==> config.mk <==
export PLATFORM = asap7
export DESIGN_NAME = float_to_fixed_serial
export DESIGN_NICKNAME = d
export VERILOG_FILES = /design/src/rtl/float_to_fixed_serial.sv
export SDC_FILE = /design/constraint.sdc
export NUM_CORES = 1
export LEC_CHECK = 0
export BUFFER_PORTS_ARGS = -buffer_cell BUFx3_ASAP7_75t_R
export CORE_MARGIN = 1
export CORE_UTILIZATION = 25
export CORNER = BC
export CTS_CLUSTER_DIAMETER = 50
export DETAILED_ROUTE_END_ITERATION = 8
export REMOVE_ABC_BUFFERS = 1
export SYNTH_ARGS = -nofsm -noshare
export SYNTH_HDL_FRONTEND = slang
export SYNTH_SLANG_ARGS = --single-unit
==> constraint.sdc <==
# times in ps, capacitances in fF
create_clock -name clk -period 528 [get_ports clk]
set_input_delay 79.2 -clock clk [delete_from_list [all_inputs] [get_ports clk]]
set_output_delay 79.2 -clock clk [all_outputs]
set_load 5 [all_outputs]
==> src/rtl/float_to_fixed_serial.sv <==
// float_to_fixed_serial
// Converts an IEEE-754 single-precision operand into a 32-bit two's-complement
// fixed-point word. The caller chooses the number of fraction bits at runtime.
// The significand is aligned one bit per clock, so the block stays small.
//
// Ports:
//   clk          system clock, rising edge
//   rst          asynchronous active-low reset
//   in_valid     float_in / fixpointpos are valid
//   in_ready     block can accept an operand (IDLE only)
//   float_in     IEEE-754 single {s, e[7:0], m[22:0]}
//   fixpointpos  number of fraction bits in the result (0..31)
//   out_valid    fixed_out / overflow are valid
//   out_ready    consumer accepts the result
//   fixed_out    two's-complement fixed-point result
//   overflow     result saturated, or the input was Inf/NaN
module float_to_fixed_serial #(
    parameter int MAX_RSHIFT = 24
) (
    input  logic        clk,
    input  logic        rst,
    input  logic        in_valid,
    output logic        in_ready,
    input  logic [31:0] float_in,
    input  logic [4:0]  fixpointpos,
    output logic        out_valid,
    input  logic        out_ready,
    output logic [31:0] fixed_out,
    output logic        overflow
);

    localparam logic [2:0] S_IDLE  = 3'd0;
    localparam logic [2:0] S_CHECK = 3'd1;
    localparam logic [2:0] S_SHIFT = 3'd2;
    localparam logic [2:0] S_SIGN  = 3'd3;
    localparam logic [2:0] S_DONE  = 3'd4;

    localparam logic signed [9:0] LP_MAXR_S = 10'(MAX_RSHIFT);
    localparam logic [4:0]        LP_MAXR_N = 5'(MAX_RSHIFT);

    logic [2:0]  r_state;
    logic [31:0] r_float;
    logic [4:0]  r_fpp;
    logic [31:0] r_mag;
    logic [4:0]  r_n;
    logic        r_left;
    logic        r_sat;
    logic        r_exactMin;
    logic        r_sign;

    logic              w_s;
    logic [7:0]        w_exp;
    logic [22:0]       w_man;
    logic [23:0]       w_sig;
    logic signed [9:0] w_k;
    logic signed [9:0] w_negK;
    logic [4:0]        w_rshift;
    logic [31:0]       w_negMag;

    assign w_s   = r_float[31];
    assign w_exp = r_float[30:23];
    assign w_man = r_float[22:0];
    assign w_sig = {1'b1, w_man};

    // k = e - 150 + fixpointpos; 10 signed bits cover -150..136 so a large
    // fixpointpos with a large exponent can never wrap into a small shift.
    assign w_k    = $signed({2'b00, w_exp}) - 10'sd150 + $signed({5'b00000, r_fpp});
    assign w_negK = -w_k;

    // Right shifts of MAX_RSHIFT or more already produce zero, so cap the count.
    assign w_rshift = (w_negK >= LP_MAXR_S) ? LP_MAXR_N : w_negK[4:0];

    assign w_negMag = ~r_mag + 32'd1;

    assign in_ready = (r_state == S_IDLE);

    always_ff @(posedge clk or negedge rst) begin
        if (!rst) begin
            r_state    <= S_IDLE;
            r_float    <= '0;
            r_fpp      <= '0;
            r_mag      <= '0;
            r_n        <= '0;
            r_left     <= 1'b0;
            r_sat      <= 1'b0;
            r_exactMin <= 1'b0;
            r_sign     <= 1'b0;
            fixed_out  <= '0;
            out_valid  <= 1'b0;
            overflow   <= 1'b0;
        end else begin
            case (r_state)
                S_IDLE: begin
                    if (in_valid) begin
                        r_float <= float_in;
                        r_fpp   <= fixpointpos;
                        r_state <= S_CHECK;
                    end
                end

                S_CHECK: begin
                    r_sat      <= 1'b0;
                    r_exactMin <= 1'b0;
                    r_sign     <= w_s;
                    r_mag      <= {8'h00, w_sig};
                    r_n        <= '0;
                    r_left     <= 1'b0;
                    r_state    <= S_SIGN;
                    if (w_exp == 8'd0) begin
                        // Zero and denormals flush to zero.
                        r_mag <= '0;
                    end else if (w_exp == 8'hFF) begin
                        // NaN always saturates positive; Inf keeps its sign.
                        r_sat  <= 1'b1;
                        r_sign <= (w_man != '0) ? 1'b0 : w_s;
                    end else if (w_k >= 10'sd8) begin
                        // -2^31 is the one magnitude of 2^31 that is representable.
                        if (w_k == 10'sd8 && w_man == '0 && w_s)
                            r_exactMin <= 1'b1;
                        else
                            r_sat <= 1'b1;
                    end else if (w_k > 10'sd0) begin
                        r_n     <= w_k[4:0];
                        r_left  <= 1'b1;
                        r_state <= S_SHIFT;
                    end else if (w_k < 10'sd0) begin
                        r_n     <= w_rshift;
                        r_left  <= 1'b0;
                        r_state <= S_SHIFT;
                    end
                end

                S_SHIFT: begin
                    r_mag <= r_left ? {r_mag[30:0], 1'b0} : {1'b0, r_mag[31:1]};
                    r_n   <= r_n - 5'd1;
                    if (r_n == 5'd1)
                        r_state <= S_SIGN;
                end

                S_SIGN: begin
                    if (r_sat) begin
                        fixed_out <= r_sign ? 32'h8000_0000 : 32'h7FFF_FFFF;
                        overflow  <= 1'b1;
                    end else if (r_exactMin) begin
                        fixed_out <= 32'h8000_0000;
                        overflow  <= 1'b0;
                    end else begin
                        fixed_out <= r_sign ? w_negMag : r_mag;
                        overflow  <= 1'b0;
                    end
                    out_valid <= 1'b1;
                    r_state   <= S_DONE;
                end

                S_DONE: begin
                    if (out_ready) begin
                        out_valid <= 1'b0;
                        r_state   <= S_IDLE;
                    end
                end

                default: r_state <= S_IDLE;
            endcase
        end
    end

endmodule

==> asap7_excerpts/config.mk <==
# From asap7/config.mk (excerpt)
# The design's config.mk overrides what is set with ?=.
export DONT_USE_CELLS          = *x1p*_ASAP7* *xp*_ASAP7*
export DONT_USE_CELLS          += SDF* ICG*
export MIN_ROUTING_LAYER       ?= M2
export MIN_CLK_ROUTING_LAYER   ?= M4
export MAX_ROUTING_LAYER       ?= M7
==> asap7_excerpts/tech.lef <==
# From asap7/lef/asap7_tech_1x_201209.lef (excerpt)
LAYER M1
  TYPE ROUTING ;
  DIRECTION VERTICAL ;
  PITCH 0.036 ;
  WIDTH 0.018 ;
END M1
LAYER M2
  TYPE ROUTING ;
  DIRECTION HORIZONTAL ;
  WIDTH 0.018 ;
  PITCH 0.045 0.036 ;
END M2
LAYER M3
  TYPE ROUTING ;
  DIRECTION VERTICAL ;
  PITCH 0.036 ;
  WIDTH 0.018 ;
END M3
LAYER M4
  TYPE ROUTING ;
  DIRECTION HORIZONTAL ;
  PITCH 0.048 ;
  WIDTH 0.024 ;
END M4
LAYER M5
  TYPE ROUTING ;
  DIRECTION VERTICAL ;
  PITCH 0.048 ;
  WIDTH 0.024 ;
END M5
LAYER M6
  TYPE ROUTING ;
  DIRECTION HORIZONTAL ;
  PITCH 0.064 ;
  WIDTH 0.032 ;
END M6
LAYER M7
  TYPE ROUTING ;
  DIRECTION VERTICAL ;
  PITCH 0.064 ;
  WIDTH 0.032 ;
  TYPE ROUTING ;
  DIRECTION VERTICAL ;
END M7
# From asap7/lef/asap7sc7p5t_28_R_1x_220121a.lef (excerpt)
SITE asap7sc7p5t
  CLASS CORE ;
  SIZE 0.054 BY 0.270 ;
END asap7sc7p5t
==> asap7_excerpts/setRC.tcl <==
# From asap7/setRC.tcl (excerpt)
# Resistance in kohm and capacitance in fF, per um of wire. Final timing uses extracted values instead.
set_layer_rc -layer M2 -resistance 4.62311E-02 -capacitance 1.84542E-01
set_layer_rc -layer M3 -resistance 3.63251E-02 -capacitance 1.53955E-01
set_layer_rc -layer M4 -resistance 2.03083E-02 -capacitance 1.89434E-01
set_layer_rc -layer M5 -resistance 1.93005E-02 -capacitance 1.71593E-01
set_layer_rc -layer M6 -resistance 1.18619E-02 -capacitance 1.76146E-01
set_layer_rc -layer M7 -resistance 1.25311E-02 -capacitance 1.47030E-01
set_wire_rc -signal -resistance 3.23151E-02 -capacitance 1.73323E-01
set_wire_rc -clock -resistance 5.13971E-02 -capacitance 1.44549E-01
==> asap7_excerpts/cells.lib <==
/* An excerpt, not the whole library; the values are those that the flow read. It holds, for a
   selection of cell families, the type with the most instances after synthesis (run 1). It also
   covers part of the worst setup path after layout (run 1). Delay tables are given for some arcs of
   that path, cut to the rows and columns near its slews and loads. Of an arc's conditions, only
   those that set its delay on the path are kept. Units and nominal conditions, the same in each
   file, are given once. Everything else is left out. */
/* asap7/lib/NLDM/asap7sc7p5t_AO_RVT_FF_nldm_211120.lib.gz */
library (asap7sc7p5t_AO_RVT_FF_nldm_211120) {
  delay_model : table_lookup;
  capacitive_load_unit (1,ff);
  leakage_power_unit : "1pW";
  time_unit : "1ps";
  voltage_unit : "1V";
  nom_temperature : 0;
  nom_voltage : 0.77;
  operating_conditions (PVT_0P77V_0C) {
    process : 1;
    temperature : 0;
    voltage : 0.77;
  }
  lu_table_template (delay_template_7x7_x1) {
    variable_1 : input_net_transition;
    variable_2 : total_output_net_capacitance;
  }
  cell (AO21x1_ASAP7_75t_R) {
    area : 0.08748;
    leakage_power () {
      value : 82.0151;
    }
    pin (Y) {
      direction : output;
      function : "(A1 * A2) + (B)";
      timing () {
        related_pin : "A2";
        timing_sense : positive_unate;
        timing_type : combinational;
        cell_rise (delay_template_7x7_x1) {
          index_1 ("5, 10");
          index_2 ("0.72, 1.44");
          values ( \
            "12.3905, 14.6609", \
            "13.773, 16.0403" \
          );
        }
      }
    }
    pin (A1) {
      direction : input;
      capacitance : 0.620008;
    }
    pin (A2) {
      direction : input;
      capacitance : 0.634173;
    }
    pin (B) {
      direction : input;
      capacitance : 0.634463;
    }
  }
}
/* asap7/lib/NLDM/asap7sc7p5t_INVBUF_RVT_FF_nldm_220122.lib.gz */
library (asap7sc7p5t_INVBUF_RVT_FF_nldm_211120) {
  cell (INVx1_ASAP7_75t_R) {
    area : 0.04374;
    leakage_power () {
      value : 32.6162;
    }
    pin (Y) {
      direction : output;
      function : "!A";
    }
    pin (A) {
      direction : input;
      capacitance : 0.683716;
    }
  }
}
/* asap7/lib/NLDM/asap7sc7p5t_OA_RVT_FF_nldm_211120.lib.gz */
library (asap7sc7p5t_OA_RVT_FF_nldm_211120) {
  lu_table_template (delay_template_7x7_x1) {
    variable_1 : input_net_transition;
    variable_2 : total_output_net_capacitance;
  }
  cell (OA21x2_ASAP7_75t_R) {
    area : 0.10206;
    pin (Y) {
      direction : output;
      function : "(A1 * B) + (A2 * B)";
      timing () {
        related_pin : "A2";
        timing_sense : positive_unate;
        timing_type : combinational;
        cell_rise (delay_template_7x7_x1) {
          index_1 ("20, 40");
          index_2 ("1.44, 2.88");
          values ( \
            "19.3188, 21.8512", \
            "23.0486, 25.6471" \
          );
        }
      }
    }
    pin (A1) {
      direction : input;
      capacitance : 0.618357;
    }
    pin (A2) {
      direction : input;
      capacitance : 0.64849;
    }
    pin (B) {
      direction : input;
      capacitance : 0.636321;
    }
  }
}
/* asap7/lib/NLDM/asap7sc7p5t_SIMPLE_RVT_FF_nldm_211120.lib.gz */
library (asap7sc7p5t_SIMPLE_RVT_FF_nldm_250407) {
  lu_table_template (delay_template_7x7) {
    variable_1 : input_net_transition;
    variable_2 : total_output_net_capacitance;
  }
  cell (AND2x2_ASAP7_75t_R) {
    area : 0.08748;
    pin (Y) {
      direction : output;
      function : "(A * B)";
      timing () {
        related_pin : "A";
        timing_sense : positive_unate;
        timing_type : combinational;
        cell_fall (delay_template_7x7) {
          index_1 ("5, 10");
          index_2 ("1.44, 2.88, 5.76");
          values ( \
            "14.7889, 17.0451, 20.8803", \
            "16.4898, 18.7461, 22.5859" \
          );
        }
      }
    }
    pin (A) {
      direction : input;
      capacitance : 0.565527;
    }
    pin (B) {
      direction : input;
      capacitance : 0.577011;
    }
  }
  cell (FAx1_ASAP7_75t_R) {
    area : 0.20412;
    pin (CON) {
      direction : output;
      function : "(!A * !B) + (!A * !CI) + (!B * !CI)";
      timing () {
        related_pin : "CI";
        timing_sense : negative_unate;
        timing_type : combinational;
        when : "(!A * B)";
        cell_rise (delay_template_7x7) {
          index_1 ("5, 10, 20");
          index_2 ("2.88, 5.76, 11.52");
          values ( \
            "24.9282, 39.8634, 69.5852", \
            "26.4331, 41.4159, 71.1427", \
            "29.5052, 44.5427, 74.3594" \
          );
        }
      }
    }
    pin (SN) {
      direction : output;
      function : "(A * B * !CI) + (A * !B * CI) + (!A * B * CI) + (!A * !B * !CI)";
    }
    pin (A) {
      direction : input;
      capacitance : 2.04328;
    }
    pin (B) {
      direction : input;
      capacitance : 2.24198;
    }
    pin (CI) {
      direction : input;
      capacitance : 1.65129;
    }
  }
  cell (NOR2x1_ASAP7_75t_R) {
    area : 0.08748;
    cell_leakage_power : 45.8729;
    leakage_power () {
      value : 45.8729;
    }
    pin (Y) {
      direction : output;
      function : "(!A * !B)";
    }
    pin (A) {
      direction : input;
      capacitance : 1.08944;
    }
    pin (B) {
      direction : input;
      capacitance : 1.10419;
    }
  }
  cell (OR3x1_ASAP7_75t_R) {
    area : 0.08748;
    pin (Y) {
      direction : output;
      function : "(A) + (B) + (C)";
      timing () {
        related_pin : "C";
        timing_sense : positive_unate;
        timing_type : combinational;
        cell_fall (delay_template_7x7) {
          index_1 ("5, 10, 20, 40");
          index_2 ("0.72, 1.44");
          values ( \
            "19.7481, 22.3152", \
            "20.6325, 23.1986", \
            "22.3352, 24.8895", \
            "24.8863, 27.5249" \
          );
        }
      }
    }
    pin (A) {
      direction : input;
      capacitance : 0.653695;
    }
    pin (B) {
      direction : input;
      capacitance : 0.613187;
    }
    pin (C) {
      direction : input;
      capacitance : 0.646268;
    }
  }
}
/* asap7/lib/NLDM/asap7sc7p5t_SEQ_RVT_FF_nldm_220123.lib */
library (asap7sc7p5t_SEQ_RVT_FF_nldm_220123) {
  cell (DFFASRHQNx1_ASAP7_75t_R) {
    area : 0.37908;
    leakage_power () {
      value : 190.671;
    }
    pin (QN) {
      direction : output;
      function : "IQN";
    }
    pin (CLK) {
      direction : input;
      capacitance : 0.503152;
    }
    pin (D) {
      direction : input;
      capacitance : 0.623429;
    }
    pin (RESETN) {
      direction : input;
      capacitance : 0.802909;
    }
    pin (SETN) {
      direction : input;
      capacitance : 1.16446;
    }
    ff (IQN,IQNN) {
      clear : "!SETN";
      clocked_on : "CLK";
      next_state : "!D";
      preset : "!RESETN";
    }
  }
}
---- The excerpt's cells in the synthesized netlist (run 1) ----
instances and area
  library cell                   count  area of all instances (µm²)
  DFFASRHQNx1                    115    43.594
  AO21x1                         100    8.748
  INVx1                          62     2.712
  NOR2x1                         48     4.199
  OA21x2                         45     4.593
  AND2x2                         44     3.849
  OR3x1                          12     1.050
  FAx1                           3      0.612
  types not in the excerpt (34)  294    34.686
  all cells                      723    104.043

---- Cell delays on the worst setup path of the routed design (run 1) ----
With extracted wires. A load is pins plus wire; the timer also models wire resistance, so a delay can differ from the table's value at that load.
launch
  kind .................................... reg2reg
  clock arrival at the launching flip-flop .. 61.6 ps
arcs
  library cell  timing arc  edge in and out  input wire delay (ps)  input transition (ps)  load capacitance (fF)  cell delay (ps)
  DFFASRHQNx1   CLK->QN     rise->rise       0.0                    10.6                   10.79                  71.3
  FAx1          A->CON      rise->fall       1.0                    75.5                   3.39                   34.3
  OR2x2         B->Y        fall->fall       0.4                    48.9                   1.15                   26.2
  MAJx2         C->Y        fall->fall       0.1                    8.5                    0.66                   19.0
  AO221x2       B1->Y       fall->fall       0.1                    8.2                    3.26                   27.9
  OR2x2         B->Y        fall->fall       0.2                    15.9                   5.11                   24.9
  OR3x1         C->Y        fall->fall       0.4                    18.0                   0.90                   22.6
  AO21x1        A2->Y       fall->fall       0.1                    10.3                   0.72                   14.9
  AND2x2        A->Y        fall->fall       0.1                    7.4                    1.77                   16.1
  FAx1          CI->CON     fall->rise       0.1                    8.1                    5.12                   37.2
  FAx1          CON->SN     rise->fall       0.0                    75.3                   1.36                   21.4
  INVx1         A->Y        fall->rise       0.1                    31.6                   1.34                   13.3
  AND3x1        A->Y        rise->rise       0.1                    15.9                   0.66                   18.6
  AND5x1        E->Y        rise->rise       0.0                    9.0                    3.49                   37.4
  OA21x2        A2->Y       rise->rise       0.4                    28.2                   1.36                   20.7
  AO21x1        A2->Y       rise->rise       0.1                    8.9                    1.31                   15.3
  AO31x2        A2->Y       rise->rise       0.1                    11.2                   0.66                   15.6
at the end point
  arrival time ............................ 501.2 ps
  required time ........................... 574.3 ps
  slack ................................... 73.0 ps

==> results.ini, run 1 <==
[outcome]
status = finished, final reports clean

[logic_synthesis]
yosysMostFrequentCell = DFFASRHQNx1
yosys_warnings = 1
ys_types = 42
synth_seq_cells = 115
syn-mean-instance-area_um2 = 0.1439
synthArstFlopShare_pct = 100.0
ys.flop_type = DFFASRHQNx1
yosys.area.top_type = DFFASRHQNx1
ys_seq_area_share_pct = 41.90
synth_top_area_share_pct = 41.90
synth.top_cells.by_area = DFFASRHQNx1 42%, AO21x1 8.4%, XNOR2x2 5.9%
postSynthCellCount = 723
netlist_area_um2 = 104.0
synthTopCellsByCount = 115 x DFFASRHQNx1, 100 x AO21x1, 62 x INVx1

[die]
row_count = 75
die-area_um2 = 501.8
io_pins = 76
fp.dieH_um = 22.40
die_width_um = 22.40
start_util_pct = 25.24
core_area_um2 = 412.3

[drt]
first_iter_violations = 164
dr_total_vias = 7048
route.detailed.drc = 0
vias_per_cell = 6.732
ant_nets = 0
routed_wl_mm = 2.110
dr.pass1.iters = 4
wl_per_cell_um = 2.015

[power]
swShare_pct = 40.53
finalPower_mw = 2.855
intPower_mw = 1.698
clock_power_share_pct = 14.2
power_leakage_nw = 62.58
pwr-share-seq_pct = 28.6
comb_power_share_pct = 57.2
ir_worst_vdd_v = 0.004697
switchingPower_mw = 1.157
power.density_mw_per_mm2 = 23420

[critical_path]
path_delay_family = simple AND/OR/NAND/NOR gates
rr_endpoint = r_n[1]
path_cells = FAx1 > OR2x2 > MAJx2 > AO221x2 > OR2x2 > OR3x1 > AO21x1 > AND2x2 > FAx1 > INVx1 > AND3x1 > AND5x1 > OA21x2 > AO21x1 > AO31x2
reg2reg_depth = 15
worstSetupPathType = reg -> reg
max_stage_delay_ps = 71
r2r-start = r_float[24]
arrival_ps = 501
crit_slowest_cell = DFFASRHQNx1
endpoint_kind = register
worstPathRequired_ps = 574
startpoint_type = register
critPathBufInv = 1
r2r_slack_ps = 73
crit_path_max_fanout = 11

[place]
routabilityCongestion = 0.5244
dp_hpwl_mm = 1.529
io_buffers = 75

[clock_tree]
cts_hold_buf = 0
cts_resized = 0
cts_setup_buffers = 0
root_buffer = BUFx4
cts-buffers-inserted = 17
cts_htree_levels = 4
clock_latency_ps = 63
clock_sinks = 115
path_clk_slew_ps = 12
clk_path_buf_depth = 2
cts_tree = done

[min_path]
hold_class = in -> async

[global_route]
grt_pass1_wl_mm = 3.378
grt_start_max_net_pins = 65
grt_usage_pct = 5.199
grt_pass1_vias = 6465
grt_overflow_total = 0

[sta]
skew_ps = 4.585
rsz0062_at_grt = no
fin_tns_setup_ps = 0
slew-limit-headroom_pct = 35.87
period_minus_slack_ps = 455.0
slew_viol_final = 0
timing.fmax_mhz = 2198
hold_viol_final = 0
worstMarginPinSlew_ps = 205.2
period_share_pct = 86.17
setup_violations = 0

[finish]
antenna_cells = 0
drive_above_1_share_pct = 33.67
seq_area_um2 = 43.59
final.fill_count = 1915
syn2layout_area_growth_pct = 17.14
multi_input_comb_area_um2 = 53.52
nNetsFinal = 928

[flow_run]
drv_cap = 0

power by group through the flow:
stage	registers [mW]	logic, mW	clock network, mW
4_1_cts	0.822	1.64	0.410
3_3_place_gp	0.827	1.63	0
5_1_grt	0.838	1.70	0.421
3_5_place_dp	0.828	1.63	0
6_report	0.817	1.63	0.405
2_1_floorplan	0.782	1.42	0
cells by family (layout without fill, tap and decap cells):
logic type | Yosys count | after routing | share of synthesized area (%)
AOI/OAI and AO/OA | 257 | 257 | 26.72
and+or+nand+nor | 186 | 186 | 17.11
DFF | 115 | 115 | 41.90
buffers and inverters | 115 | 175 | 6.614
xor gates and xnor gates | 43 | 43 | 6.642
adders and majority gates | 6 | 6 | 0.9669
other | 1 | 115 | 0.04204
layout make-up:
| type | count | area share, % |
|---|---|---|
| flip-flops and latches | 115 | 35.77 |
| repair buffers | 81 | 5.958 |
| well taps | 150 | 3.589 |
| multi-input cells | 492 | 43.92 |
| tie cells | 115 | 4.127 |
| clock buffers | 26 | 4.032 |
| inverters | 62 | 2.225 |
| clock inverters | 6 | 0.3828 |
layer usage:
metal / track usage (%) / vias up / part of all wire (%) / wire, um
M7: 0 / - / 0 / 0
M6: 0 / 0 / 0 / 0
M5: 1.643 / 2 / 3.2 / 68
M4: 1.590 / 62 / 5.7 / 121
M3: 9.843 / 254 / 48 / 1011
M2: 12.45 / 4045 / 43 / 910
M1: - / 2685 / - / -
sequential cells by signal (all words and copies together) (netlist names):
name        cells
r_float        32
r_sat           1
r_left          1
r_n             5
out_valid       1
r_sign          1
r_fpp           5
fixed_out      32
r_state         3
overflow        1
r_exactMin      1
r_mag          32
through the flow:
step | instances | util, % | hold slack (ps) | setup WS [ps] | cell area (um^2)
3_5_place_dp | 1015 | 28.26 | 39.81 | 79.20 | 116.5
6_report | 1047 | 29.56 | 24.71 | 73.04 | 121.9
2_1_floorplan | 784 | - | 38.01 | 100.3 | 104.9
3_3_place_gp | 1014 | 28.22 | 39.60 | 84.42 | 116.3
5_1_grt | 1047 | 29.56 | 24.23 | 60.99 | 121.9
4_1_cts | 1047 | 29.56 | 25.17 | 74.70 | 121.9
placed cells by master (no fill, tap or decap), types with 22 or more instances in the layout:
master and count:
AND2x2 44, NOR2x1 48, OAI21x1 27, OA22x2 22, TIEHIx1 115, XNOR2x2 38, OA21x2 45, BUFx3 78
DFFASRHQNx1 115, INVx1 62, AO21x1 100, AND3x1 25, AOI21x1 34
how the worst max path moves through the flow:
| stage | from | endpoint | slack, ps | depth (start not counted) |
|---|---|---|---|---|
| 3_3_place_gp | r_float[24] | r_n[1] | 84 | 15 |
| 5_1_grt | r_float[24] | r_n[1] | 61 | 15 |
| 2_1_floorplan | r_float[24] | r_n[1] | 100 | 15 |
| 3_5_place_dp | r_float[24] | r_n[1] | 79 | 15 |
| 4_1_cts | r_float[24] | r_n[1] | 75 | 15 |
| 6_report | r_float[24] | r_n[1] | 73 | 15 |
worst register-to-register path: stages (launching register included):
cell         delay, ps
DFFASRHQNx1         71
FAx1                35
OR2x2               27
MAJx2               19
AO221x2             28
OR2x2               25
OR3x1               23
AO21x1              15
AND2x2              16
FAx1                59
INVx1               13
AND3x1              19
AND5x1              37
OA21x2              21
AO21x1              15
AO31x2              16
(Power assumes the default switching activity.)
==> run 2, diff against run 1 <==
--- a/config.mk
+++ b/config.mk
@@ -6,5 +6,5 @@
 export NUM_CORES = 1
 export LEC_CHECK = 0
-export BUFFER_PORTS_ARGS = -buffer_cell BUFx3_ASAP7_75t_R
+export BUFFER_PORTS_ARGS = -buffer_cell BUFx2_ASAP7_75t_R
 export CORE_MARGIN = 1
 export CORE_UTILIZATION = 25
==> constraint.sdc (replaced) <==
# times in ps, capacitances in fF
create_clock -name clk -period 528 [get_ports clk]
set_input_delay 79.2 -clock clk [delete_from_list [all_inputs] [get_ports clk]]
set_output_delay 79.2 -clock clk [all_outputs]
set_load 10 [all_outputs]
==> run 2 against run 1 <==
Compared with the run above: die area is the same; critical path type unchanged; register-to-register slack gained 2 ps; flip-flop and latch count unchanged; non-clock buffer count unchanged; clock power fell by 4%; critical path depth stayed put; power increased by 1.9%; clock skew increased by 0.27 ps; final cell count did not move; count of clock-buffer cells in the layout down 6; setup slack improved by 2.3 ps; combinational power is 4% higher.
==> results.ini, run 2 (synthesized netlist as in run 1, its figures left out) <==
[global_route]
grt_start_max_net_pins = 67
grt_pass1_wl_mm = 3.311
grt_pass1_vias = 6292
grt_overflow_total = 0
grt_usage_pct = 5.091

[sta]
timing.fmax_mhz = 2209
slew-limit-headroom_pct = 30.45
fin_tns_setup_ps = 0
skew_ps = 4.851
slew_viol_final = 0
period_share_pct = 85.73
hold_viol_final = 0
worstMarginPinSlew_ps = 222.6
setup_violations = 0
period_minus_slack_ps = 452.7
rsz0062_at_grt = no

[critical_path]
arrival_ps = 499
endpoint_kind = register
startpoint_type = register
worstSetupPathType = reg -> reg
crit_path_max_fanout = 11
worstPathRequired_ps = 574

[clock_tree]
root_buffer = BUFx4
cts_tree = done
cts_htree_levels = 4
clk_path_buf_depth = 2
clock_latency_ps = 64
cts-buffers-inserted = 17
path_clk_slew_ps = 12
cts_resized = 0
cts_hold_buf = 0
clock_sinks = 115
cts_setup_buffers = 0

[outcome]
status = finished, final reports clean

[finish]
syn2layout_area_growth_pct = 15.96
final_area_um2 = 120.7
nNetsFinal = 928
final.fill_count = 1887
drive_above_1_share_pct = 33.67
final_cell_mix = 115 x DFFASRHQNx1, 115 x TIEHIx1, 100 x AO21x1
largest_registers = fixed_out x32, r_float x32, r_mag x32
antenna_cells = 0

[die]
die-area_um2 = 501.8
io_pins = 76
start_util_pct = 25.24
fp.dieH_um = 22.40
core_area_um2 = 412.3
row_count = 75
die_width_um = 22.40

[flow_run]
drv_cap = 0

[power]
switchingPower_mw = 1.265
clock_power_share_pct = 13.4
power.density_mw_per_mm2 = 24110
swShare_pct = 43.47
pwr-share-seq_pct = 28.1
intPower_mw = 1.644
ir_worst_vdd_v = 0.004981
power_leakage_nw = 60.58
comb_power_share_pct = 58.5

[drt]
dr.pass1.iters = 3
first_iter_violations = 189
route.detailed.drc = 0
ant_nets = 0
wl_per_cell_um = 1.972
routed_wl_mm = 2.065
vias_per_cell = 6.594
dr_total_vias = 6904

[place]
io_buffers = 75
dp_hpwl_mm = 1.531
dpl_cell_area_um2 = 115.3
routabilityCongestion = 0.5297

[min_path]
hold_class = in -> async

==> run 2: power groups by stage <==
| stage | Combinational (mW) | Clock (mW) | Sequential, mW |
|---|---|---|---|
| 6_report | 1.70 | 0.390 | 0.816 |
| 3_3_place_gp | 1.70 | 0 | 0.825 |
| 5_1_grt | 1.77 | 0.408 | 0.836 |
| 3_5_place_dp | 1.71 | 0 | 0.827 |
| 4_1_cts | 1.71 | 0.397 | 0.820 |
| 2_1_floorplan | 1.52 | 0 | 0.782 |
==> run 2: critical path, stage by stage, from the launching register on <==
cell and delay [ps]:
DFFASRHQNx1 72, FAx1 34, OR2x2 26, MAJx2 19
AO221x2 28, OR2x2 25, OR3x1 22, AO21x1 14
AND2x2 16, FAx1 58, INVx1 14, AND3x1 19
AND5x1 37, OA21x2 21, AO21x1 15, AO31x2 16
==> run 2: cell type report <==
| class | count | area, um^2 | area share (%) |
|---|---|---|---|
| clock buffers | 20 | 4.010 | 3.323 |
| tie cells | 115 | 5.030 | 4.169 |
| flip-flops and latches | 115 | 43.59 | 36.13 |
| clock inverters | 12 | 1.341 | 1.112 |
| repair buffers | 81 | 6.065 | 5.027 |
| multi-input cells | 492 | 53.52 | 44.36 |
| well taps | 150 | 4.374 | 3.625 |
| inverters | 62 | 2.712 | 2.248 |
==> run 2: final timing paths <==
kind                               from             to  slack, ps  cells after the start
max                         r_float[24]         r_n[1]         75                     15
min                                 rst    r_float[28]         24                      1
max reg2reg                 r_float[24]         r_n[1]         75                     15
min reg2reg                  r_float[9]       r_mag[9]         39                      1
max in group asynchronous           rst  fixed_out[13]        399                      2
min in group clk           float_in[13]    r_float[13]         28                      2
==> run 2: per-stage QoR <==
stage                     cells  power (mW)  hold slack (ps)  util, %  worst slack [ps]
after floorplan             784       2.304            38.01        -             100.3
after global placement     1014       2.524            39.49    27.93             85.10
after detailed placement   1015       2.534            39.70    27.97             81.09
after CTS                  1047       2.926            25.92    29.27             76.14
after global routing       1047       3.018            24.75    29.27             60.89
final                      1047       2.909            23.89    29.27             75.33
==> run 2: layer usage <==
| layer | up-vias | GRT usage [%] | wire length (um) |
|---|---|---|---|
| M4 | 57 | 1.467 | 127 |
| M2 | 3868 | 12.25 | 894 |
| M6 | 0 | 0 | 0 |
| M7 | - | 0 | 0 |
| M5 | 2 | 1.579 | 63 |
| M1 | 2686 | - | - |
| M3 | 291 | 9.678 | 980 |
==> run 3, diff against run 2 <==
Clock period 528 ps to 560 ps, I/O delays scaled along.
==> run 3 against run 2 <==
Compared with the run above: via count increased by 0.17%; worst hold slack improved by 10 ps; utilization about the same; critical path depth unchanged; final cell count decreased by 0.38%; count of clock-buffer cells in the layout increased by 5; global-route usage increased by 0.093 points; power decreased by 5.7%.
==> results.ini, run 3 (synthesized netlist as in run 1, its figures left out) <==
[power]
finalPower_mw = 2.745
switchingPower_mw = 1.168
intPower_mw = 1.577
comb_power_share_pct = 58.7
pwr-share-seq_pct = 27.9
clock_power_share_pct = 13.4
swShare_pct = 42.56
power.density_mw_per_mm2 = 22780
ir_worst_vdd_v = 0.004746
power_leakage_nw = 60.83

[die]
start_util_pct = 25.24
die_width_um = 22.40
row_count = 75
fp.dieH_um = 22.40
die-area_um2 = 501.8
io_pins = 76
core_area_um2 = 412.3

[critical_path]
worstPathRequired_ps = 606
max_stage_delay_ps = 71
worstSetupPathType = reg -> reg
startpoint_type = register
crit_slowest_cell = DFFASRHQNx1
endpoint_kind = register
crit_path_max_fanout = 11
path_cells = FAx1 > OR2x2 > MAJx2 > AO221x2 > OR2x2 > OR3x1 > AO21x1 > AND2x2 > FAx1 > INVx1 > AND3x1 > AND5x1 > OA21x2 > AO21x1 > AO31x2
arrival_ps = 499

[sta]
period_minus_slack_ps = 452.9
fin_hold_ws_ps = 34.02
hold_viol_final = 0
period_share_pct = 80.88
slew_viol_final = 0
skew_ps = 4.376
worstMarginPinSlew_ps = 233.6
timing.fmax_mhz = 2208
fin_tns_setup_ps = 0
setup_violations = 0
rsz0062_at_grt = no
slew-limit-headroom_pct = 27.01

[clock_tree]
cts_setup_buffers = 0
cts-buffers-inserted = 17
clock_sinks = 115
cts_hold_buf = 0
clock_latency_ps = 62
cts_tree = done
cts_resized = 0
root_buffer = BUFx4
clk_path_buf_depth = 2
cts_htree_levels = 4
path_clk_slew_ps = 11

[finish]
drive_above_1_share_pct = 33.37
seq_area_um2 = 43.59
final.fill_count = 1895
multi_input_comb_area_um2 = 53.52
stdcell_count = 1043
post-route-util_pct = 29.22
nNetsFinal = 929
largest_registers = fixed_out x32, r_float x32, r_mag x32
antenna_cells = 0
final_cell_mix = 115 x DFFASRHQNx1, 115 x TIEHIx1, 100 x AO21x1
syn2layout_area_growth_pct = 15.79

[drt]
dr.pass1.iters = 4
first_iter_violations = 162
routed_wl_mm = 2.087
vias_per_cell = 6.631
wl_per_cell_um = 2.001
dr_total_vias = 6916
ant_nets = 0
route.detailed.drc = 0

[global_route]
grt_start_max_net_pins = 80
grt_usage_pct = 5.184
grt_overflow_total = 0
grt_pass1_wl_mm = 3.393
grt_pass1_vias = 6420

[place]
dp.cells = 1016
routabilityCongestion = 0.5281
dp_hpwl_mm = 1.525
io_buffers = 75

[min_path]
hold_class = in -> reg

[outcome]
status = finished, final reports clean

[flow_run]
drv_cap = 0

-- run 3: cell types whose count changed in the layout (fill, tap and decap cells not counted) --
| cell | delta |
|---|---|
| INVx5 | -6 |
| BUFx12 | +3 |
| BUFx2 | +2 |
| INVx3 | -2 |
| BUFx10 | +1 |
| BUFx3 | +1 |
| BUFx6f | -1 |
| CKINVDCx5p33 | -1 |
| INVx4 | -1 |
-- run 3: critical path, delay by kind of cell, from the launching register on --
family	cells	cell delay [ps]
simple gates	6	145
fa+ha+maj	3	112
compound gates	5	94
flops	1	71
buf+inv	1	14
-- run 3: per-layer routing --
layer | global-route usage [%] | wire length [um] | up-vias
M1 | - | - | 2680
M2 | 12.64 | 892 | 3880
M3 | 9.719 | 992 | 302
M4 | 1.590 | 142 | 54
M5 | 1.507 | 59 | 0
M6 | 0 | 0 | 0
M7 | 0 | 0 | -
-- run 3: power groups by stage --
stage / Combinational [mW] / Sequential, mW / Clock [mW]
final: 1.61 / 0.765 / 0.368
after global routing: 1.68 / 0.783 / 0.383
after CTS: 1.62 / 0.768 / 0.374
after detailed placement: 1.61 / 0.774 / 0
after global placement: 1.61 / 0.773 / 0
after floorplan: 1.44 / 0.738 / 0
-- run 3: worst paths after layout --
path                       slack, ps  depth (start not counted)          start       endpoint
setup / recovery                 107                         15    r_float[24]         r_n[1]
hold / removal                    34                          2   float_in[28]    r_float[28]
min in group asynchronous         44                          1            rst    r_float[28]
setup reg to reg                 107                         15    r_float[24]         r_n[1]
max in group asynchronous        404                          2            rst    r_float[18]
hold reg to reg                   39                          1  fixed_out[20]  fixed_out[20]
-- run 3: cell type report --
cell class / instances / share of cell area, %
multi-input combinational: 492 / 44.43
clock buffer: 25 / 4.030
timing repair buffer: 82 / 5.155
inverter: 62 / 2.251
sequential: 115 / 36.19
clock inverter: 2 / 0.1452
tap: 150 / 3.631
tie: 115 / 4.175
-- run 3: metrics by stage --
step,setup slack (ps),cell area [um^2]
after global routing,93.86,120.5
after floorplan,132.3,104.9
after global placement,116.7,115.2
after CTS,108.9,120.5
after detailed placement,112.1,115.4
final,107.1,120.5
